This design was run with modified .lib files in place of the original ASAP7 PDK's. Gate delays, capacitances and power were changed (see the excerpt below), so these are not the results of the original ASAP7. The PDK's .lef, .gds and wire RC files are unchanged.

## config.mk

```make
export PLATFORM = asap7
export DESIGN_NAME = fetch_queue
export DESIGN_NICKNAME = d
export VERILOG_FILES = /design/src/rtl/cpu_pkg.sv /design/src/rtl/fetch_fifo.sv /design/src/rtl/fetch_queue.sv
export SDC_FILE = /design/constraint.sdc
export NUM_CORES = 1
export LEC_CHECK = 0
export BC_NLDM_LIB_FILES = /design/modified/asap7sc7p5t_AO_RVT_FF_nldm_211120.lib /design/modified/asap7sc7p5t_INVBUF_RVT_FF_nldm_220122.lib /design/modified/asap7sc7p5t_OA_RVT_FF_nldm_211120.lib /design/modified/asap7sc7p5t_SIMPLE_RVT_FF_nldm_211120.lib /design/modified/asap7sc7p5t_SEQ_RVT_FF_nldm_220123.lib
export BUFFER_PORTS_ARGS = -buffer_cell BUFx2_ASAP7_75t_R
export CORE_UTILIZATION = 30
export CORNER = BC
export CTS_CLUSTER_DIAMETER = 40
export DETAILED_ROUTE_END_ITERATION = 16
export PLACE_DENSITY = 0.54
export SLEW_MARGIN = 40
export SYNTH_ARGS = -nofsm -noshare
export SYNTH_HDL_FRONTEND = slang
export SYNTH_SLANG_ARGS = --single-unit
export TNS_END_PERCENT = 50
```

## constraint.sdc

```tcl
# times in ps, capacitances in fF
create_clock -name clk_i -period 780 [get_ports clk_i]
set_input_delay 78 -clock clk_i [delete_from_list [all_inputs] [get_ports clk_i]]
set_output_delay 78 -clock clk_i [all_outputs]
set_load 0.5 [all_outputs]
```

## src/rtl/cpu_pkg.sv

```systemverilog
// rtl/cpu_pkg.sv - shared constants and types for the fetch front end
package cpu_pkg;

    localparam int XLEN = 32;

    // addi x0,x0,0
    localparam logic [XLEN-1:0] NOP_INSTR = 32'h0000_0013;

    // IDLE: no request, WAIT: request outstanding, DROP: outstanding response to discard
    typedef enum logic [1:0] {
        IDLE = 2'd0,
        WAIT = 2'd1,
        DROP = 2'd2
    } fetch_state_t;

endpackage

```

## src/rtl/fetch_fifo.sv

```systemverilog
// rtl/fetch_fifo.sv - DEPTH-entry FIFO of {pc, instr} pairs with synchronous clear
//
// Ports:
//   clk        clock
//   resetn     synchronous reset, active-low
//   clear      drop all entries at the next edge (wins over push/pop)
//   push       write push_data at the tail
//   push_data  entry to write
//   pop        advance the head (ignored when empty)
//   head_data  entry at the head (contents undefined when empty)
//   count      number of valid entries, 0..DEPTH
module fetch_fifo #(
    parameter int DEPTH = 4,
    parameter int WIDTH = 64
) (
    input  logic                       clk,
    input  logic                       resetn,
    input  logic                       clear,
    input  logic                       push,
    input  logic [WIDTH-1:0]           push_data,
    input  logic                       pop,
    output logic [WIDTH-1:0]           head_data,
    output logic [$clog2(DEPTH):0]     count
);

    localparam int PTR_W = $clog2(DEPTH);
    localparam int CNT_W = PTR_W + 1;

    logic [WIDTH-1:0] mem [DEPTH];
    logic [PTR_W-1:0] wr_ptr;
    logic [PTR_W-1:0] rd_ptr;
    logic             pop_eff;

    assign pop_eff   = pop && (count != '0);
    assign head_data = mem[rd_ptr];

    // Storage carries no reset; validity is tracked by count alone.
    always_ff @(posedge clk) begin
        if (resetn && !clear && push) begin
            mem[wr_ptr] <= push_data;
        end
    end

    // DEPTH is a power of two, so the pointers wrap on their own.
    always_ff @(posedge clk) begin
        if (!resetn || clear) begin
            wr_ptr <= '0;
            rd_ptr <= '0;
            count  <= '0;
        end else begin
            if (push) begin
                wr_ptr <= wr_ptr + 1'b1;
            end
            if (pop_eff) begin
                rd_ptr <= rd_ptr + 1'b1;
            end
            count <= count + CNT_W'(push) - CNT_W'(pop_eff);
        end
    end

endmodule

```

## src/rtl/fetch_queue.sv

```systemverilog
// rtl/fetch_queue.sv - fetch PC owner, instruction-memory requester and IF_ID feed queue
//
// Ports:
//   clk_i          clock
//   rst_i          synchronous reset, active-low
//   start_i        fetch enable; an outstanding request still completes when low
//   imem_req_o     request valid, held with imem_addr_o until imem_ack_i
//   imem_addr_o    word-aligned fetch address
//   imem_ack_i     response valid, same cycle as imem_instr_i
//   imem_instr_i   instruction word for the outstanding request
//   redirect_i     taken branch/jump; flushes the queue and refetches from redirect_pc_i
//   redirect_pc_i  redirect target, bits [1:0] forced to zero
//   stall_i        IF_ID stall; head is held
//   valid_o        queue non-empty
//   pc_o           PC of the head entry (0 when empty)
//   instr_o        instruction of the head entry (NOP when empty)
module fetch_queue
    import cpu_pkg::*;
#(
    parameter int              DEPTH    = 4,
    parameter logic [XLEN-1:0] RESET_PC = 32'h0000_0000,
    parameter logic [XLEN-1:0] NOP      = NOP_INSTR
) (
    input  logic            clk_i,
    input  logic            rst_i,
    input  logic            start_i,
    output logic            imem_req_o,
    output logic [XLEN-1:0] imem_addr_o,
    input  logic            imem_ack_i,
    input  logic [XLEN-1:0] imem_instr_i,
    input  logic            redirect_i,
    input  logic [XLEN-1:0] redirect_pc_i,
    input  logic            stall_i,
    output logic            valid_o,
    output logic [XLEN-1:0] pc_o,
    output logic [XLEN-1:0] instr_o
);

    localparam int              CNT_W   = $clog2(DEPTH) + 1;
    localparam logic [CNT_W-1:0] DEPTH_C = CNT_W'(DEPTH);

    fetch_state_t       state;
    logic [XLEN-1:0]    fetch_pc;
    logic [XLEN-1:0]    fetch_pc_inc;
    logic [CNT_W-1:0]   count;
    logic [CNT_W-1:0]   count_after;
    logic [2*XLEN-1:0]  head_data;
    logic               push;
    logic               pop;

    // A redirect kills both the pending response and the head consume.
    assign push         = (state == WAIT) && imem_ack_i && !redirect_i;
    assign pop          = valid_o && !stall_i && !redirect_i;
    assign fetch_pc_inc = fetch_pc + 32'd4;

    // Occupancy once this cycle's push/pop settle; used to decide a back-to-back issue.
    always_comb begin
        count_after = count + CNT_W'(push) - CNT_W'(pop);
    end

    fetch_fifo #(
        .DEPTH (DEPTH),
        .WIDTH (2 * XLEN)
    ) u_fifo (
        .clk       (clk_i),
        .resetn    (rst_i),
        .clear     (redirect_i),
        .push      (push),
        .push_data ({imem_addr_o, imem_instr_i}),
        .pop       (pop),
        .head_data (head_data),
        .count     (count)
    );

    // Head outputs come straight from FIFO registers; nothing from imem_* reaches them.
    assign valid_o = (count != '0);
    assign pc_o    = valid_o ? head_data[2*XLEN-1:XLEN] : '0;
    assign instr_o = valid_o ? head_data[XLEN-1:0]      : NOP;

    // Issue rule reserves a queue slot for the outstanding word, so a push never
    // lands in a full queue.
    always_ff @(posedge clk_i) begin
        if (!rst_i) begin
            state       <= IDLE;
            fetch_pc    <= RESET_PC;
            imem_req_o  <= 1'b0;
            imem_addr_o <= RESET_PC;
        end else if (redirect_i) begin
            fetch_pc <= {redirect_pc_i[XLEN-1:2], 2'b00};
            case (state)
                WAIT, DROP: begin
                    if (imem_ack_i) begin
                        state      <= IDLE;
                        imem_req_o <= 1'b0;
                    end else begin
                        state <= DROP;
                    end
                end
                default: begin
                    state      <= IDLE;
                    imem_req_o <= 1'b0;
                end
            endcase
        end else begin
            case (state)
                IDLE: begin
                    if (start_i && (count < DEPTH_C)) begin
                        state       <= WAIT;
                        imem_req_o  <= 1'b1;
                        imem_addr_o <= fetch_pc;
                    end
                end
                WAIT: begin
                    if (imem_ack_i) begin
                        fetch_pc <= fetch_pc_inc;
                        if (start_i && (count_after < DEPTH_C)) begin
                            imem_addr_o <= fetch_pc_inc;
                        end else begin
                            state      <= IDLE;
                            imem_req_o <= 1'b0;
                        end
                    end
                end
                DROP: begin
                    if (imem_ack_i) begin
                        state      <= IDLE;
                        imem_req_o <= 1'b0;
                    end
                end
                default: begin
                    state      <= IDLE;
                    imem_req_o <= 1'b0;
                end
            endcase
        end
    end

endmodule

```

## asap7_excerpts/config.mk

```make
# From asap7/config.mk (excerpt)
# A value set with ?= is a default, which the design's own settings replace.
export DONT_USE_CELLS          = *x1p*_ASAP7* *xp*_ASAP7*
export DONT_USE_CELLS          += SDF* ICG*
export PLACE_DENSITY ?= 0.60
export MIN_ROUTING_LAYER       ?= M2
export MIN_CLK_ROUTING_LAYER   ?= M4
export MAX_ROUTING_LAYER       ?= M7
```

## asap7_excerpts/tech.lef

```lef
# From asap7/lef/asap7_tech_1x_201209.lef (excerpt)
LAYER M1
  TYPE ROUTING ;
  DIRECTION VERTICAL ;
  PITCH 0.036 ;
  WIDTH 0.018 ;
END M1
LAYER M2
  TYPE ROUTING ;
  DIRECTION HORIZONTAL ;
  WIDTH 0.018 ;
  PITCH 0.045 0.036 ;
END M2
LAYER M3
  TYPE ROUTING ;
  DIRECTION VERTICAL ;
  PITCH 0.036 ;
  WIDTH 0.018 ;
END M3
LAYER M4
  TYPE ROUTING ;
  DIRECTION HORIZONTAL ;
  PITCH 0.048 ;
  WIDTH 0.024 ;
END M4
LAYER M5
  TYPE ROUTING ;
  DIRECTION VERTICAL ;
  PITCH 0.048 ;
  WIDTH 0.024 ;
END M5
LAYER M6
  TYPE ROUTING ;
  DIRECTION HORIZONTAL ;
  PITCH 0.064 ;
  WIDTH 0.032 ;
END M6
LAYER M7
  TYPE ROUTING ;
  DIRECTION VERTICAL ;
  PITCH 0.064 ;
  WIDTH 0.032 ;
  TYPE ROUTING ;
  DIRECTION VERTICAL ;
END M7
# From asap7/lef/asap7sc7p5t_28_R_1x_220121a.lef (excerpt)
SITE asap7sc7p5t
  CLASS CORE ;
  SIZE 0.054 BY 0.270 ;
END asap7sc7p5t
```

## asap7_excerpts/setRC.tcl

```tcl
# From asap7/setRC.tcl (excerpt)
# Resistance in kohm and capacitance in fF, per um of wire. Final timing uses extracted values instead.
set_layer_rc -layer M2 -resistance 4.62311E-02 -capacitance 1.84542E-01
set_layer_rc -layer M3 -resistance 3.63251E-02 -capacitance 1.53955E-01
set_layer_rc -layer M4 -resistance 2.03083E-02 -capacitance 1.89434E-01
set_layer_rc -layer M5 -resistance 1.93005E-02 -capacitance 1.71593E-01
set_layer_rc -layer M6 -resistance 1.18619E-02 -capacitance 1.76146E-01
set_layer_rc -layer M7 -resistance 1.25311E-02 -capacitance 1.47030E-01
set_wire_rc -signal -resistance 3.23151E-02 -capacitance 1.73323E-01
set_wire_rc -clock -resistance 5.13971E-02 -capacitance 1.44549E-01
```

## asap7_excerpts/modified/cells.lib

```liberty
/* modified .lib (not the original values) */
/* An excerpt, not the whole library; the values are the modified ones that the flow read. It holds,
   for a selection of cell families, the type with the most instances after synthesis (run 1). Some
   cells of the worst setup path after layout (run 1) are included. Some of that path's arcs have
   their delay table, with only the index points near the path's slews and loads. Further tables are
   examples, with their first few index points only. All files have the units and conditions of the
   first. Everything else is left out. */
/* /design/modified/asap7sc7p5t_AO_RVT_FF_nldm_211120.lib (modified) */
library (asap7sc7p5t_AO_RVT_FF_nldm_211120) {
  delay_model : table_lookup;
  capacitive_load_unit (1,ff);
  leakage_power_unit : "1pW";
  time_unit : "1ps";
  voltage_unit : "1V";
  nom_voltage : 0.77;
  lu_table_template (delay_template_7x7_x1) {
    variable_1 : input_net_transition;
    variable_2 : total_output_net_capacitance;
  }
  cell (AO21x1_ASAP7_75t_R) {
    area : 0.08748;
    leakage_power () {
      value : 71.3531;
    }
    pin (Y) {
      direction : output;
      function : "(A1 * A2) + (B)";
      timing () {
        related_pin : "A1";
        timing_sense : positive_unate;
        timing_type : combinational;
        cell_rise (delay_template_7x7_x1) {
          index_1 ("5, 10");
          index_2 ("0.72, 1.44, 2.88");
          values ( \
            "21.4116, 25.3615, 32.4366", \
            "22.9362, 26.8926, 33.9582" \
          );
        }
      }
    }
    pin (A1) {
      direction : input;
      capacitance : 0.657208;
    }
    pin (A2) {
      direction : input;
      capacitance : 0.672223;
    }
    pin (B) {
      direction : input;
      capacitance : 0.672531;
    }
  }
}
/* /design/modified/asap7sc7p5t_INVBUF_RVT_FF_nldm_220122.lib (modified) */
library (asap7sc7p5t_INVBUF_RVT_FF_nldm_211120) {
  lu_table_template (delay_template_7x7_x1) {
    variable_1 : input_net_transition;
    variable_2 : total_output_net_capacitance;
  }
  cell (BUFx16f_ASAP7_75t_R) {
    area : 0.32076;
    pin (Y) {
      direction : output;
      function : "A";
      timing () {
        related_pin : "A";
        timing_sense : positive_unate;
        timing_type : combinational;
        cell_fall (delay_template_7x7_x1) {
          index_1 ("40, 80, 160, 320");
          index_2 ("11.52, 23.04, 46.08");
          values ( \
            "44.8274, 49.5646, 57.5677", \
            "57.5024, 62.5404, 70.8043", \
            "75.203, 80.5689, 89.3288", \
            "100.194, 106.27, 115.791" \
          );
        }
      }
    }
    pin (A) {
      direction : input;
      capacitance : 2.15592;
    }
  }
  cell (BUFx2_ASAP7_75t_R) {
    area : 0.0729;
    leakage_power () {
      value : 42.6195;
    }
    pin (Y) {
      direction : output;
      function : "A";
      timing () {
        related_pin : "A";
        timing_sense : positive_unate;
        timing_type : combinational;
        cell_fall (delay_template_7x7_x1) {
          index_1 ("10, 20, 40");
          index_2 ("1.44, 2.88");
          values ( \
            "26.4581, 30.3514", \
            "31.9591, 35.8677", \
            "40.3271, 44.4634" \
          );
        }
      }
    }
    pin (A) {
      direction : input;
      capacitance : 0.478945;
    }
  }
  cell (BUFx6f_ASAP7_75t_R) {
    area : 0.1458;
    pin (Y) {
      direction : output;
      function : "A";
      timing () {
        related_pin : "A";
        timing_sense : positive_unate;
        timing_type : combinational;
        cell_fall (delay_template_7x7_x1) {
          index_1 ("10, 20, 40");
          index_2 ("23.04, 46.08, 92.16");
          values ( \
            "39.7709, 56.0402, 88.123", \
            "45.1341, 61.4465, 93.5329", \
            "53.4688, 69.8382, 101.92" \
          );
        }
      }
    }
    pin (A) {
      direction : input;
      capacitance : 1.10652;
    }
  }
  cell (INVx1_ASAP7_75t_R) {
    area : 0.04374;
    leakage_power () {
      value : 14.3511;
    }
    pin (Y) {
      direction : output;
      function : "!A";
      timing () {
        related_pin : "A";
        timing_sense : negative_unate;
        timing_type : combinational;
        cell_rise (delay_template_7x7_x1) {
          index_1 ("5, 10");
          index_2 ("0.72, 1.44");
          values ( \
            "8.85466, 12.2215", \
            "11.3745, 15.0885" \
          );
        }
      }
    }
    pin (A) {
      direction : input;
      capacitance : 0.546973;
    }
  }
}
/* /design/modified/asap7sc7p5t_OA_RVT_FF_nldm_211120.lib (modified) */
library (asap7sc7p5t_OA_RVT_FF_nldm_211120) {
  lu_table_template (delay_template_7x7_x1) {
    variable_1 : input_net_transition;
    variable_2 : total_output_net_capacitance;
  }
  power_lut_template (power_template_7x7_x1) {
    variable_1 : input_transition_time;
    variable_2 : total_output_net_capacitance;
  }
  cell (OA211x2_ASAP7_75t_R) {
    area : 0.11664;
    pin (Y) {
      direction : output;
      function : "(A1 * B * C) + (A2 * B * C)";
      timing () {
        related_pin : "A2";
        timing_sense : positive_unate;
        timing_type : combinational;
        cell_fall (delay_template_7x7_x1) {
          index_1 ("40, 80, 160");
          index_2 ("1.44, 2.88");
          values ( \
            "48.7047, 52.8778", \
            "61.4141, 65.8429", \
            "79.7947, 84.6326" \
          );
        }
      }
    }
    pin (A1) {
      direction : input;
      capacitance : 0.508696;
    }
    pin (A2) {
      direction : input;
      capacitance : 0.536194;
    }
    pin (B) {
      direction : input;
      capacitance : 0.410796;
    }
    pin (C) {
      direction : input;
      capacitance : 0.420425;
    }
  }
  cell (OA21x2_ASAP7_75t_R) {
    area : 0.10206;
    leakage_power () {
      value : 58.0126;
    }
    pin (Y) {
      direction : output;
      function : "(A1 * B) + (A2 * B)";
      timing () {
        related_pin : "A2";
        timing_sense : positive_unate;
        timing_type : combinational;
        cell_fall (delay_template_7x7_x1) {
          index_1 ("5, 10, 20, 40");
          index_2 ("1.44, 2.88, 5.76");
          values ( \
            "25.5051, 29.2575, 35.4841", \
            "27.6147, 31.2901, 37.5111", \
            "32.1446, 35.8377, 42.0446", \
            "39.2272, 43.0743, 49.4314" \
          );
        }
      }
      internal_power () {
        related_pin : "B";
        when : "(!A1 * A2)";
        rise_power (power_template_7x7_x1) {
          index_1 ("5, 10");
          index_2 ("1.44, 2.88");
          values ( \
            "0.218889, 0.229019", \
            "0.212941, 0.222399" \
          );
        }
      }
    }
    pin (A1) {
      direction : input;
      capacitance : 0.581256;
    }
    pin (A2) {
      direction : input;
      capacitance : 0.609581;
    }
    pin (B) {
      direction : input;
      capacitance : 0.598142;
    }
  }
}
/* /design/modified/asap7sc7p5t_SIMPLE_RVT_FF_nldm_211120.lib (modified) */
library (asap7sc7p5t_SIMPLE_RVT_FF_nldm_250407) {
  lu_table_template (delay_template_7x7) {
    variable_1 : input_net_transition;
    variable_2 : total_output_net_capacitance;
  }
  power_lut_template (power_template_7x7) {
    variable_1 : input_transition_time;
    variable_2 : total_output_net_capacitance;
  }
  cell (AND2x2_ASAP7_75t_R) {
    area : 0.08748;
    cell_leakage_power : 51.1781;
    leakage_power () {
      value : 51.1781;
    }
    pin (Y) {
      direction : output;
      function : "(A * B)";
      timing () {
        related_pin : "A";
        timing_sense : positive_unate;
        timing_type : combinational;
        cell_rise (delay_template_7x7) {
          index_1 ("5, 10, 20");
          index_2 ("1.44, 2.88");
          values ( \
            "20.5237, 24.038", \
            "21.8936, 25.4045", \
            "24.3384, 27.868" \
          );
        }
      }
    }
    pin (A) {
      direction : input;
      capacitance : 0.508974;
    }
    pin (B) {
      direction : input;
      capacitance : 0.51931;
    }
  }
  cell (NAND2x1_ASAP7_75t_R) {
    area : 0.08748;
    cell_leakage_power : 29.2091;
    leakage_power () {
      value : 29.2091;
    }
    pin (Y) {
      direction : output;
      function : "(!A) + (!B)";
      timing () {
        related_pin : "A";
        timing_sense : negative_unate;
        timing_type : combinational;
        cell_rise (delay_template_7x7) {
          index_1 ("5, 10");
          index_2 ("0.72, 1.44");
          values ( \
            "9.61613, 12.0989", \
            "11.6485, 14.1462" \
          );
        }
      }
      internal_power () {
        related_pin : "B";
        rise_power (power_template_7x7) {
          index_1 ("5, 10");
          index_2 ("0.72, 1.44");
          values ( \
            "0.375538, 0.410585", \
            "0.342513, 0.37292" \
          );
        }
      }
    }
    pin (A) {
      direction : input;
      capacitance : 0.938713;
    }
    pin (B) {
      direction : input;
      capacitance : 0.940078;
    }
  }
  cell (NOR2x1_ASAP7_75t_R) {
    area : 0.08748;
    cell_leakage_power : 35.7809;
    leakage_power () {
      value : 35.7809;
    }
    pin (Y) {
      direction : output;
      function : "(!A * !B)";
      timing () {
        related_pin : "A";
        timing_sense : negative_unate;
        timing_type : combinational;
        cell_rise (delay_template_7x7) {
          index_1 ("5, 10, 20");
          index_2 ("0.72, 1.44");
          values ( \
            "6.79579, 8.68784", \
            "8.01646, 9.9689", \
            "9.58907, 11.9169" \
          );
        }
      }
    }
    pin (A) {
      direction : input;
      capacitance : 1.03497;
    }
    pin (B) {
      direction : input;
      capacitance : 1.04898;
    }
  }
  cell (OR3x1_ASAP7_75t_R) {
    area : 0.08748;
    cell_leakage_power : 47.3244;
    leakage_power () {
      value : 47.3244;
    }
    pin (Y) {
      direction : output;
      function : "(A) + (B) + (C)";
      timing () {
        related_pin : "A";
        timing_sense : positive_unate;
        timing_type : combinational;
        cell_rise (delay_template_7x7) {
          index_1 ("5, 10");
          index_2 ("0.72, 1.44, 2.88");
          values ( \
            "17.275, 20.8744, 27.6208", \
            "19.7085, 23.3124, 30.0719" \
          );
        }
      }
    }
    pin (A) {
      direction : input;
      capacitance : 0.634084;
    }
    pin (B) {
      direction : input;
      capacitance : 0.594791;
    }
    pin (C) {
      direction : input;
      capacitance : 0.62688;
    }
  }
  cell (TIELOx1_ASAP7_75t_R) {
    area : 0.04374;
    cell_leakage_power : 1.04646;
    leakage_power () {
      value : 1.04646;
    }
    pin (L) {
      direction : output;
      function : "0";
    }
  }
  cell (XNOR2x2_ASAP7_75t_R) {
    area : 0.16038;
    cell_leakage_power : 72.5516;
    leakage_power () {
      value : 72.5516;
    }
    pin (Y) {
      direction : output;
      function : "(A * B) + (!A * !B)";
      timing () {
        related_pin : "A";
        timing_sense : non_unate;
        timing_type : combinational;
        cell_rise (delay_template_7x7) {
          index_1 ("5, 10, 20");
          index_2 ("1.44, 2.88, 5.76");
          values ( \
            "26.9559, 29.9035, 35.1955", \
            "28.4579, 31.4125, 36.6993", \
            "31.0868, 34.0376, 39.338" \
          );
        }
      }
    }
    pin (A) {
      direction : input;
      capacitance : 1.11471;
    }
    pin (B) {
      direction : input;
      capacitance : 1.04477;
    }
  }
}
/* /design/modified/asap7sc7p5t_SEQ_RVT_FF_nldm_220123.lib (modified) */
library (asap7sc7p5t_SEQ_RVT_FF_nldm_220123) {
  lu_table_template (delay_template_7x7) {
    variable_1 : input_net_transition;
    variable_2 : total_output_net_capacitance;
  }
  power_lut_template (passive_power_template_7x1) {
    variable_1 : input_transition_time;
  }
  cell (DFFHQNx1_ASAP7_75t_R) {
    area : 0.2916;
    leakage_power () {
      value : 94.9397;
    }
    pin (QN) {
      direction : output;
      function : "IQN";
    }
    pin (CLK) {
      direction : input;
      capacitance : 0.490689;
      internal_power () {
        when : "(!D * !QN)";
        fall_power (passive_power_template_7x1) {
          index_1 ("5, 10, 20");
          values ( \
            "1.1533, 1.14399, 1.13571" \
          );
        }
      }
    }
    pin (D) {
      direction : input;
      capacitance : 0.584069;
    }
    ff (IQN,IQNN) {
      clocked_on : "CLK";
      next_state : "!D";
    }
  }
  cell (DFFHQNx3_ASAP7_75t_R) {
    area : 0.32076;
    pin (QN) {
      direction : output;
      function : "IQN";
      timing () {
        related_pin : "CLK";
        timing_sense : non_unate;
        timing_type : rising_edge;
        cell_fall (delay_template_7x7) {
          index_1 ("10, 20, 40");
          index_2 ("5.76, 11.52, 23.04");
          values ( \
            "100.38, 115.328, 137.885", \
            "105.301, 120.251, 142.775", \
            "112.348, 127.301, 149.845" \
          );
        }
      }
    }
    pin (CLK) {
      direction : input;
      capacitance : 0.490844;
    }
    pin (D) {
      direction : input;
      capacitance : 0.584343;
    }
    ff (IQN,IQNN) {
      clocked_on : "CLK";
      next_state : "!D";
    }
  }
}
```

(results with the modified .lib)
=== Yosys cells after proc, flatten, opt, wreduce, memory -nomap -nowiden ===
Memories as Yosys holds them, arrays and structs flattened. A register that Yosys moved wholly into a read port is not among the register bits.
Index checks and enable logic that the tools add are counted.

* Word-level logic and storage cells: 81
* Memory bits (writable): 256
* Memories: 1
* Register bits after elaboration: 74

{| class="wikitable"
|+ Memory list
! name !! words !! bits a word !! rd ports !! clocked after memory_dff !! wr ports !! RTL line !! source
|-
| u_fifo.mem || 4 || 64 || 1 || 1 || 1 || fetch_fifo.sv:29 || <nowiki>logic [WIDTH-1:0] mem [DEPTH];</nowiki>
|}

* $add $sub $neg: 6
* Reduce and logical (&&, ||, !) cells: 25
* Multiplexer cells: 28
* Eq/ne operators: 9
* Bitwise operators: 2
* $lt $le $gt $ge: 2

{| class="wikitable"
|+ Operator list
! kind !! count
|-
| $mux W32 || 8
|-
| $pmux W32 S2 || 1
|-
| $add A32 B3 Y32 const B || 1
|-
| $mux W2 || 9
|-
| $ne A3 B3 Y1 const B || 4
|-
| $logic_and A1 B1 Y1 || 9
|-
| $mux W1 || 8
|-
| $lt A3 B3 Y1 const B || 2
|-
| $pmux W2 S3 || 1
|-
| $reduce_bool A2 Y1 || 3
|-
| $sub A3 B1 Y3 || 2
|-
| $reduce_and A5 Y1 || 1
|-
| $add A2 B1 Y2 const B || 2
|-
| $ne A2 B2 Y1 const B || 2
|-
| $reduce_and A2 Y1 || 2
|-
| $reduce_and A4 Y1 || 1
|-
| $reduce_or A2 Y1 || 2
|-
| $add A3 B1 Y3 || 1
|-
| $logic_not A1 Y1 || 3
|-
| $pmux W1 S3 || 1
|-
| $reduce_and A3 Y1 || 1
|-
| $reduce_bool A3 Y1 || 1
|-
| $eq A2 B1 Y1 const B || 1
|-
| $eq A2 B2 Y1 const B || 1
|-
| 4 further kinds || 5
|}

=== Logic depth before layout (Yosys ltp) ===
Gate-level depths: netlist (run 1).

* Depth after elaboration: 11
* Depth in mapped cells: 9

=== By module ===
A second synthesis (run 1) with hierarchy kept.

* Cells, all modules: 1947
* Area, all modules: 245.294 sq um

{| class="wikitable"
|+ Modules (own cells, without submodules)
! module !! area each (sq um) !! cells an instance !! times used !! sequential area each (sq um)
|-
| fetch_fifo || 178.620 || 1365 || 1 || 77.274
|-
| fetch_queue || 66.674 || 582 || 1 || 18.371
|}

=== Worst setup path after synthesis (run 1) ===
No wires, ideal clock.

* Path type: input-to-reg
* Start point: input port imem_ack_i
* End point: register imem_addr_o[31]
* Arrival time: 410.2 ps
* Slack: 343.0 ps
* Data required time: 753.2 ps
* Cell stages on the path: 9
* Path buffers: 3
* Path through: BUFx3 > INVx2 > OR4x1 > OR3x1 > OA211x2 > OAI21x1 > BUFx3 > BUFx6f > OA211x2

* Cells in the longest elaborated chain, start to end: 8
* Elaborated cells between the ends (all ways): 9
* Classes of those cells: add/sub (2); order compare (1); eq/ne (2); reduce/logical (4)

{| class="wikitable"
|+ RTL lines
! element !! RTL line !! source
|-
| start, declared || fetch_queue.sv:29 || <nowiki>input logic imem_ack_i,</nowiki>
|-
| $logic_and A1 B1 Y1 (2 in a row) || fetch_queue.sv:52 || <nowiki>assign push = (state == WAIT) && imem_ack_i && !redirect_i;</nowiki>
|-
| $add A3 B1 Y3 || fetch_queue.sv:58 || <nowiki>count_after = count + CNT_W'(push) - CNT_W'(pop);</nowiki>
|-
| $sub A3 B1 Y3 || fetch_queue.sv:58 ||
|-
| $lt A3 B3 Y1 || fetch_queue.sv:116 || <nowiki>if (start_i && (count_after < DEPTH_C)) begin</nowiki>
|-
| $logic_and A1 B1 Y1 || fetch_queue.sv:116 ||
|-
| $ne A2 B1 Y1 (no line) || -- ||
|-
| $reduce_and A5 Y1 (no line) (*) || -- ||
|-
| end signal, assigned || fetch_queue.sv:110 || <nowiki>imem_addr_o <= fetch_pc;</nowiki>
|-
| end signal, assigned || fetch_queue.sv:117 || <nowiki>imem_addr_o <= fetch_pc_inc;</nowiki>
|-
| end, declared || fetch_queue.sv:28 || <nowiki>output logic [XLEN-1:0] imem_addr_o,</nowiki>
|}

Every way passes the cells marked *; elsewhere a longest branch is shown, timed or not.
A chain may end at the register's enable or synchronous reset.

=== Use of the excerpt's cells after synthesis (run 1) ===
{| class="wikitable"
|+ Cells by type
! cell !! count !! area of all instances (sq um)
|-
| DFFHQNx1 || 320 || 93.312
|-
| NAND2x1 || 269 || 23.532
|-
| OA21x2 || 197 || 20.106
|-
| INVx1 || 179 || 7.829
|-
| OA211x2 || 174 || 20.295
|-
| AO21x1 || 166 || 14.522
|-
| BUFx2 || 145 || 10.570
|-
| AND2x2 || 110 || 9.623
|-
| NOR2x1 || 85 || 7.436
|-
| OR3x1 || 42 || 3.674
|-
| XNOR2x2 || 22 || 3.528
|-
| BUFx6f || 8 || 1.166
|-
| TIELOx1 || 1 || 0.044
|-
| other types (23) || 167 || 18.823
|-
| total || 1885 || 234.461
|}

=== Slew, load and delay along the final worst setup path (run 1) ===
With extracted wires. A load is pins plus wire; the timer also models wire resistance, so a delay can differ from the table's value at that load.

* Path type: reg-to-output
* Clock arrival at the launching flip-flop: 125.9 ps

{| class="wikitable"
|+ Arc by arc
! cell !! pins !! transitions !! wire delay to the input (ps) !! slew at the input (ps) !! load (fF) !! cell delay (ps) !! output arrival (ps)
|-
| DFFHQNx3 || CLK -> QN || rise -> fall || 0.0 || 22.7 || 14.77 || 126.3 || 252.2
|-
| BUFx16f || A -> Y || fall -> fall || 0.3 || 80.7 || 19.82 || 59.1 || 311.7
|-
| BUFx6f || A -> Y || fall -> fall || 7.4 || 36.7 || 50.27 || 54.9 || 374.0
|-
| OA211x2 || A2 -> Y || fall -> fall || 32.6 || 132.8 || 0.71 || 71.1 || 477.8
|-
| OA21x2 || A2 -> Y || fall -> fall || 0.1 || 17.9 || 1.07 || 30.2 || 508.0
|-
| BUFx2 || A -> Y || fall -> fall || 0.1 || 12.2 || 0.70 || 25.6 || 533.8
|}

* Arrival time: 533.9 ps
* Data required time: 702.0 ps
* Slack: 168.1 ps

(results with the modified .lib)
==> flow_metrics.env, run 1 <==
export IMPL_worst_path_dominant_cell_family="buffers and inverters"
export IMPL_cts_resized=0
export IMPL_setup_bufs_post_cts=0
export IMPL_use_m4=0.0202
export IMPL_finalSetupViolCount=0
export IMPL_final_core_util=0.340
export IMPL_rsz0062_at_grt="no"
export IMPL_yosys_area_top_type_share=0.398
export IMPL_synth_top_cells_by_area="DFFHQNx1 40%, NAND2x1 10%, OA211x2 8.7%"
export IMPL_ys_types=36
export IMPL_insertion_delay_ps=127
export IMPL_place_inst=2177
export IMPL_sink_count_of_the_clock_tree=320
export IMPL_cp_end_kind="output port"
export IMPL_start_util=0.302
export IMPL_grtUsageTotal=0.0711
export IMPL_vias=16600
export IMPL_grt_first_pass_wirelength_um=8200
export IMPL_tritoncts_buffers=22
export IMPL_layout_common_cells="318 x DFFHQNx1, 269 x NAND2x1, 248 x BUFx2"
export IMPL_finalClockSkew_ps=10.3
export IMPL_detailedRoute_firstPassIterationCount=4
export IMPL_synth_largest_area_cell="DFFHQNx1"
export IMPL_leakagePower_nw=107
export IMPL_fmax_mhz=1630
export IMPL_wirelength_um=5450
export IMPL_min_period_over_period=0.784
export IMPL_global_route_overflow_total=0
export IMPL_cts_root_buf="BUFx8"
export IMPL_std_cell_rows=103
export IMPL_vdd_ir_drop_max_mv=2.59
export IMPL_hpwlAfterDp_um=3660
export IMPL_flop_and_latch_count_out_of_synthesis=320
export IMPL_syn_instance_count=1885
export IMPL_drc_errors=0
export IMPL_timing_slew_headroom=0.474
export IMPL_area_growth_synth_to_final_pct=12.7
export IMPL_status="finished, final reports clean"
export IMPL_start_kind="flop"
export IMPL_route_detailed_vias_per_inst=7.20
export IMPL_period_needed_ps=612
export IMPL_cts_clk_slew_worst_paths_ps=23
export IMPL_tritoncts_clock_tree="done"
export IMPL_cts_hold_buffers=87
export IMPL_grt_max_degree=60
export IMPL_drive_above_1_share=0.427
export IMPL_die_area_um2=897
export IMPL_critical_path_max_fanout=57
export IMPL_nets=2102
export IMPL_area_used_by_multi_input_combinational_logic_um2=121
export IMPL_dpl_instance_area_um2=248
export IMPL_final_hold_violation_count=0
export IMPL_fraction_of_registers_with_async_set_or_reset_after_synthesis=0
export IMPL_critPathArrivalTime_ps=534
export IMPL_slew_viol_final=0
export IMPL_buffer_ports_inserted=161
export IMPL_global_route_usage_m2=0.177
export IMPL_slew_of_the_pin_with_the_lowest_slew_margin_ps=168
export IMPL_core_outline_area_um2=776
export IMPL_yosysWarnings=1
export IMPL_crit_slowest_cell="DFFHQNx3"
export IMPL_stdcell_count=2305
export IMPL_synth_sequential_area_ratio=0.398
export IMPL_die_h_um=30.0
export IMPL_global_route_peak_usage_layer="M2"
export IMPL_cts_root_to_sink_buffers=3
export IMPL_die_width_um=30.0
export IMPL_critical_path_n_buffers_inverters=3
export IMPL_drt_antenna_violating_nets=0
export IMPL_hold_path_class="primary input to flop"
export IMPL_setup_tns_ps=0
export IMPL_stdcell_area_um2=264
export IMPL_maximum_level_of_the_cts_h_tree=1
export IMPL_critical_path_class="flop to output port"
export IMPL_global_route_usage_m3=0.138
export IMPL_crit_required_ps=702
export IMPL_sequential_cell_area_um2=93.4
export IMPL_routed_wire_length_per_instance_um=2.36
export IMPL_cp_cell_sequence="BUFx16f, BUFx6f, OA211x2, OA21x2, BUFx2"
export IMPL_antenna_cells=0
export IMPL_powerDensity_mw_per_mm2=8260
export IMPL_ioPinCount=168
export IMPL_timing_max_cap_violations=0
export IMPL_via_count_of_the_first_global_routing_pass=14900
export IMPL_mostFrequentLayoutCell="DFFHQNx1"
export IMPL_postSynth_topFlopCell="DFFHQNx1"
export IMPL_syn_cell_area_um2=234
export IMPL_gpl_final_weighted_congestion=0.536
export IMPL_nFillCells=3533
export IMPL_worst_hold_slack_ps=6.28
export IMPL_synthesized_area_divided_by_synthesized_cell_count_um2=0.124
export IMPL_detail_route_iter0_violations=311
export IMPL_slowest_delay_ps=126
==> state kept, by name, summed over array words and instances (netlist names), named ones only <==
signal / count
u_fifo.count: 3
imem_req_o: 1
u_fifo.wr_ptr: 2
state: 2
imem_addr_o: 30
u_fifo.mem: 248
u_fifo.rd_ptr: 2
fetch_pc: 30
==> area by class of cell <==
cell class	instances	area share
inverter	181	0.0303
clock inverter	14	0.00828
sequential	320	0.353
tie	4	0.000662
timing repair buffer	286	0.0956
clock buffer	25	0.0270
tap	258	0.0285
multi-input combinational	1217	0.456
==> through the flow <==
stage | power, mW | worst slack, ps
2_1_floorplan | 1.51 | 343
3_3_place_gp | 1.55 | 191
3_5_place_dp | 1.55 | 189
4_1_cts | 2.19 | 150
5_1_grt | 2.23 | 139
6_report | 2.18 | 168
==> cells in the mapped netlist (3+ instances only) <==
master,number
OA21x2,197
AND5x1,3
AO31x2,4
XNOR2x2,22
OAI21x1,23
OR4x1,20
AND3x1,27
OR3x1,42
OR5x1,10
BUFx2,145
OR3x2,3
NOR2x1,85
AO21x1,166
INVx1,179
AND2x2,110
AND4x1,9
DFFHQNx1,320
AO32x1,7
AOI211x1,4
BUFx3,13
BUFx6f,8
OA211x2,174
XOR2x2,7
OR2x2,13
NAND2x1,269
AO22x1,9
==> power by group <==
part / internal (mW) / total [mW] / switching (mW) / leakage [nW]
logic: 0.232 / 0.329 / 0.0979 / 72.3
clock network: 0.422 / 0.656 / 0.234 / 3.96
registers: 1.14 / 1.20 / 0.0541 / 31.0
==> worst register-to-register path: stages, from the launching register on <==
cell and delay, ps:
DFFHQNx1 132, INVx1 23, BUFx3 50, OR4x1 74, OR3x1 52, OA211x2 84
OAI21x1 30, BUFx3 70, AOI211x1 60
==> worst paths after layout <==
| check | from | end | slack, ps | cells past startpoint |
|---|---|---|---|---|
| hold reg to reg | imem_addr_o[16] | u_fifo.mem[2][48] | 76 | 2 |
| setup / recovery | flop | instr_o[31] | 168 | 5 |
| setup reg to reg | state[1] | imem_addr_o[13] | 186 | 8 |
| hold / removal | imem_instr_i[1] | u_fifo.mem[0][1] | 6 | 3 |
==> per-layer routing <==
layer	up-vias	wire, um
M7	-	0
M6	0	0
M5	0	121
M4	118	442
M3	720	2490
M2	9169	2400
M1	6583	-
==> logic make-up (layout without fill, tap and decap cells) <==
| kind of cell | Yosys count | count (layout) | synth area share |
|---|---|---|---|
| flip-flops | 320 | 320 | 0.398 |
| other | 1 | 4 | 0.000187 |
| AO/OA/AOI/OAI | 591 | 591 | 0.265 |
| buffers and inverters | 347 | 506 | 0.0888 |
| XOR/XNOR | 29 | 29 | 0.0198 |
| AND/OR/NAND/NOR | 597 | 597 | 0.228 |
(Power assumes the default switching activity.)
==> run 2: changes to the inputs <==
- clock period: 780 -> 606 ps (I/O delays scaled with it)
(results with the modified .lib)
==> flow_metrics.env, run 2 (synthesis gave the netlist of run 1 again) <==
export IMPL_fmax_mhz=1700
export IMPL_tritoncts_buffers=22
export IMPL_crit_required_ps=545
export IMPL_setup_bufs_post_cts=0
export IMPL_insertion_delay_ps=128
export IMPL_detail_route_iter0_violations=414
export IMPL_vdd_ir_drop_max_mv=3.28
export IMPL_cts_resized=0
export IMPL_critical_path_n_buffers_inverters=4
export IMPL_timing_slew_headroom=0.461
export IMPL_critPathArrivalTime_ps=528
export IMPL_tritoncts_clock_tree="done"
export IMPL_slew_of_the_pin_with_the_lowest_slew_margin_ps=172
export IMPL_die_width_um=30.0
export IMPL_worst_hold_slack_ps=5.82
export IMPL_rsz0062_at_grt="no"
export IMPL_detailedRoute_firstPassIterationCount=4
export IMPL_final_core_util=0.344
export IMPL_slowest_delay_ps=122
export IMPL_switching_power_uw=499
export IMPL_top_register="u_fifo.mem"
export IMPL_start_util=0.302
export IMPL_buffer_ports_inserted=161
export IMPL_finalSetupViolCount=0
export IMPL_via_count_of_the_first_global_routing_pass=15400
export IMPL_grt_first_pass_wirelength_um=8510
export IMPL_cts_root_to_sink_buffers=3
export IMPL_final_hold_violation_count=0
export IMPL_setup_tns_ps=0
export IMPL_vias=16700
export IMPL_ioPinCount=168
export IMPL_hpwlAfterDp_um=3650
export IMPL_worst_path_dominant_cell_family="buffers and inverters"
export IMPL_grt_max_degree=62
export IMPL_area_growth_synth_to_final_pct=13.8
export IMPL_core_outline_area_um2=776
export IMPL_critical_path_class="flop to output port"
export IMPL_grtUsageTotal=0.0737
export IMPL_die_area_um2=897
export IMPL_timing_max_cap_violations=0
export IMPL_largestRegisters="u_fifo.mem x248, fetch_pc x30, imem_addr_o x30"
export IMPL_cp_cell_sequence="BUFx12, BUFx16f, BUFx6f, OA211x2, OA21x2, BUFx2"
export IMPL_power_clock_fraction=0.300
export IMPL_std_cell_rows=103
export IMPL_gpl_final_weighted_congestion=0.536
export IMPL_drc_errors=0
export IMPL_leakagePower_nw=108
export IMPL_min_period_over_period=0.972
export IMPL_drt_antenna_violating_nets=0
export IMPL_nets=2157
export IMPL_finalClockSkew_ps=12.1
export IMPL_combPwrFrac=0.154
export IMPL_route_detailed_vias_per_inst=7.07
export IMPL_start_kind="flop"
export IMPL_critical_path_max_fanout=32
export IMPL_wirelength_um=5600
export IMPL_hold_path_class="primary input to flop"
export IMPL_internal_power_mw=2.32
export IMPL_nFillCells=3678
export IMPL_layout_common_cells="318 x DFFHQNx1, 290 x BUFx2, 269 x NAND2x1"
export IMPL_status="finished, final reports clean"
export IMPL_slew_viol_final=0
export IMPL_swShare=0.177
export IMPL_drive_above_1_share=0.442
export IMPL_cts_root_buf="BUFx8"
export IMPL_maximum_level_of_the_cts_h_tree=1
export IMPL_die_h_um=30.0
export IMPL_crit_slowest_cell="DFFHQNx3"
export IMPL_global_route_overflow_total=0
export IMPL_antenna_cells=0
export IMPL_powerDensity_mw_per_mm2=10600
export IMPL_cp_end_kind="output port"
export IMPL_sink_count_of_the_clock_tree=320
export IMPL_seqPwrFrac=0.546
export IMPL_cts_clk_slew_worst_paths_ps=26
export IMPL_largest_reg_flops=248
export IMPL_mostFrequentLayoutCell="DFFHQNx1"
export IMPL_period_needed_ps=589
export IMPL_routed_wire_length_per_instance_um=2.37
export IMPL_cts_hold_buffers=129
[run 2: cell count changes in the layout (fill, tap and decap cells not counted), moves of 3 or more]
cell,before,now
BUFx2,248,290
BUFx3,11,26
BUFx6f,9,17
BUFx16f,32,25
BUFx4f,3,0
[run 2: per-layer routing]
| layer | vias to the layer above | routed length (um) | global-route usage |
|---|---|---|---|
| M4 | 119 | 444 | 0.0193 |
| M5 | 0 | 135 | 0.0126 |
| M6 | 0 | 0 | 0 |
| M7 | - | 0 | 0 |
| M2 | 9180 | 2460 | 0.182 |
| M3 | 697 | 2560 | 0.145 |
| M1 | 6694 | - | - |
[run 2: per-stage QoR]
step | power, mW | instances | instance area [um2] | worst slack (ps)
after floorplan | 1.95 | 1888 | 235 | 173
after global placement | 1.99 | 2184 | 246 | 103
after detailed placement | 2.00 | 2186 | 247 | 96.5
after CTS | 2.83 | 2355 | 265 | 12.1
after global routing | 2.88 | 2361 | 267 | 2.99
final | 2.82 | 2361 | 267 | 17.1
[run 2: area by class of cell]
cell class,count,area (um2),area share
Clock buffer,25,7.14,0.0268
Tie cell,4,0.175,0.000656
Sequential cell,320,93.4,0.350
Inverter,181,7.99,0.0299
Clock inverter,15,2.03,0.00759
Multi-Input combinational cell,1217,121,0.452
Tap cell,258,7.52,0.0282
Timing Repair Buffer,341,28.1,0.105
[run 2: power by group through the flow]
stage               registers [mW]  logic [mW]  clock network, mW
floorplan                     1.58       0.367                  0
global placement              1.59       0.401                  0
detailed placement            1.59       0.403                  0
CTS                           1.54       0.430              0.856
global route                  1.54       0.454              0.883
finish                        1.54       0.434              0.845
[run 2: worst min-delay path: stages]
cell and delay (ps):
BUFx2 18, BUFx2 23, OA211x2 32, AO21x1 24
[run 2: final timing paths]
kind                                        start                 to  slack (ps)  depth (start not counted)
worst max register to register           state[0]    imem_addr_o[13]         102                          6
worst min register to register     imem_addr_o[4]  u_fifo.mem[3][36]          75                          2
worst max-delay path                         flop           pc_o[14]          17                          6
worst min-delay path            redirect_pc_i[27]       fetch_pc[27]           6                          4
==> run 3: changes to the inputs <==
- PLACE_DENSITY: 0.54 -> default
(results with the modified .lib)
==> flow_metrics.env, run 3 (synthesis gave the netlist of run 1 again) <==
export IMPL_core_outline_area_um2=776
export IMPL_detail_route_iter0_violations=313
export IMPL_slowest_delay_ps=98
export IMPL_mostFrequentLayoutCell="DFFHQNx1"
export IMPL_largestRegisters="u_fifo.mem x248, fetch_pc x30, imem_addr_o x30"
export IMPL_setup_tns_ps=0
export IMPL_tritoncts_clock_tree="done"
export IMPL_drt_m2_wl_um=2330
export IMPL_finalSetupViolCount=0
export IMPL_top_register="u_fifo.mem"
export IMPL_timing_max_cap_violations=0
export IMPL_tritoncts_buffers=22
export IMPL_drive_above_1_share=0.441
export IMPL_worst_hold_slack_ps=8.48
export IMPL_crit_reg2reg_launch="state[0]"
export IMPL_finalClockSkew_ps=10.5
export IMPL_cp_end_kind="output port"
export IMPL_maximum_level_of_the_cts_h_tree=1
export IMPL_start_kind="flop"
export IMPL_drt_antenna_violating_nets=0
export IMPL_hold_path_class="primary input to flop"
export IMPL_layout_common_cells="318 x DFFHQNx1, 296 x BUFx2, 269 x NAND2x1"
export IMPL_leakagePower_nw=106
export IMPL_vias=17000
export IMPL_fmax_mhz=1740
export IMPL_cts_root_buf="BUFx8"
export IMPL_slew_viol_final=0
export IMPL_m3_length_um=2570
export IMPL_critical_path_n_buffers_inverters=3
export IMPL_via_count_of_the_first_global_routing_pass=15500
export IMPL_cts_clk_slew_worst_paths_ps=23
export IMPL_hold_start="redirect_pc_i[17]"
export IMPL_worst_path_dominant_cell_family="buffers and inverters"
export IMPL_std_cell_rows=103
export IMPL_grtUsageTotal=0.0714
export IMPL_hpwlAfterDp_um=3610
export IMPL_routed_wire_length_per_instance_um=2.32
export IMPL_timing_slew_headroom=0.486
export IMPL_global_route_overflow_total=0
export IMPL_start_util=0.302
export IMPL_area_growth_synth_to_final_pct=13.2
export IMPL_buffer_ports_inserted=161
export IMPL_nets=2154
export IMPL_rsz0062_at_grt="no"
export IMPL_crit_required_ps=545
export IMPL_antenna_cells=0
export IMPL_cts_root_to_sink_buffers=3
export IMPL_gpl_final_weighted_congestion=0.549
export IMPL_powerDensity_mw_per_mm2=10600
export IMPL_cp_cell_sequence="AND3x1, INVx2, BUFx6f, OA21x2, BUFx2"
export IMPL_detailedRoute_firstPassIterationCount=4
export IMPL_wirelength_um=5480
export IMPL_critical_path_class="flop to output port"
export IMPL_final_hold_violation_count=0
export IMPL_min_period_over_period=0.949
export IMPL_critPathArrivalTime_ps=515
export IMPL_die_width_um=30.0
export IMPL_largest_reg_flops=248
export IMPL_crit_slowest_cell="DFFHQNx1"
export IMPL_ioPinCount=168
export IMPL_period_needed_ps=575
export IMPL_drc_errors=0
export IMPL_critical_path_max_fanout=41
export IMPL_grt_max_degree=81
export IMPL_m4_length_um=444
export IMPL_route_detailed_vias_per_inst=7.22
export IMPL_crit_path_start="u_fifo.count[0]"
export IMPL_vdd_ir_drop_max_mv=3.85
export IMPL_status="finished, final reports clean"
export IMPL_sink_count_of_the_clock_tree=320
export IMPL_die_h_um=30.0
export IMPL_insertion_delay_ps=125
export IMPL_die_area_um2=897
export IMPL_grt_first_pass_wirelength_um=8320
export IMPL_slew_of_the_pin_with_the_lowest_slew_margin_ps=165
run 3: cell count changes in the layout (fill, tap and decap cells not counted), moves of 2 or more:
cell / previous run / this run
INVx2: 7 / 5
BUFx3: 26 / 30
BUFx6f: 17 / 10
BUFx16f: 25 / 22
BUFx2: 290 / 296
run 3: layout make-up:
cell class	instances	area [um2]
fillers	3591	511
multi-input cells	1217	121
repair buffers	338	26.3
flip-flops and latches	320	93.4
tie cells	4	0.175
inverters	181	7.99
clock buffers	25	7.14
well taps	258	7.52
clock inverters	15	2.35
run 3: repair_timing:
action / CTS / global route
setup buffers: 0 / 0
hold buffers: 135 / 0
endpoints found under the hold margin: 160 / 0
gates resized for setup: 0 / 0
run 3: final timing paths:
path | end | slack, ps | cells after the start
worst min register to register | u_fifo.mem[3][35] | 75 | 2
worst min-delay path | fetch_pc[17] | 8 | 5
worst max register to register | u_fifo.mem[0][21] | 83 | 7
worst max-delay path | pc_o[7] | 31 | 5
run 3: where the power goes:
group / leakage, nW / internal, mW / switching (mW)
clock: 4.03 / 0.547 / 0.303
combinational: 70.9 / 0.304 / 0.129
sequential: 31.0 / 1.47 / 0.0682
run 3: worst reg2reg max path, stage delays in order (launching register included):
cell and delay, ps:
DFFHQNx1 105, INVx2 57, AND4x1 72, AND2x2 57, AND3x2 61, BUFx3 82, AO21x1 47, BUFx2 26
run 3: through the flow:
stage	cells	utilization	setup WS, ps	instance area (um2)	power [mW]
after global placement	2181	0.316	108	245	1.99
after global routing	2358	0.342	0.551	265	2.89
after floorplan	1888	-	173	235	1.95
final	2358	0.342	30.7	265	2.82
after detailed placement	2183	0.317	105	246	1.99
after CTS	2358	0.342	13.0	265	2.84
run 3: routing by layer:
layer | up-vias | global-route usage | part of all wire
M1 | 6688 | - | -
M2 | 9379 | 0.174 | 0.43
M3 | 831 | 0.143 | 0.47
M4 | 133 | 0.0169 | 0.081
M5 | 0 | 0.0122 | 0.024
M6 | 0 | 0 | 0
M7 | - | 0 | 0
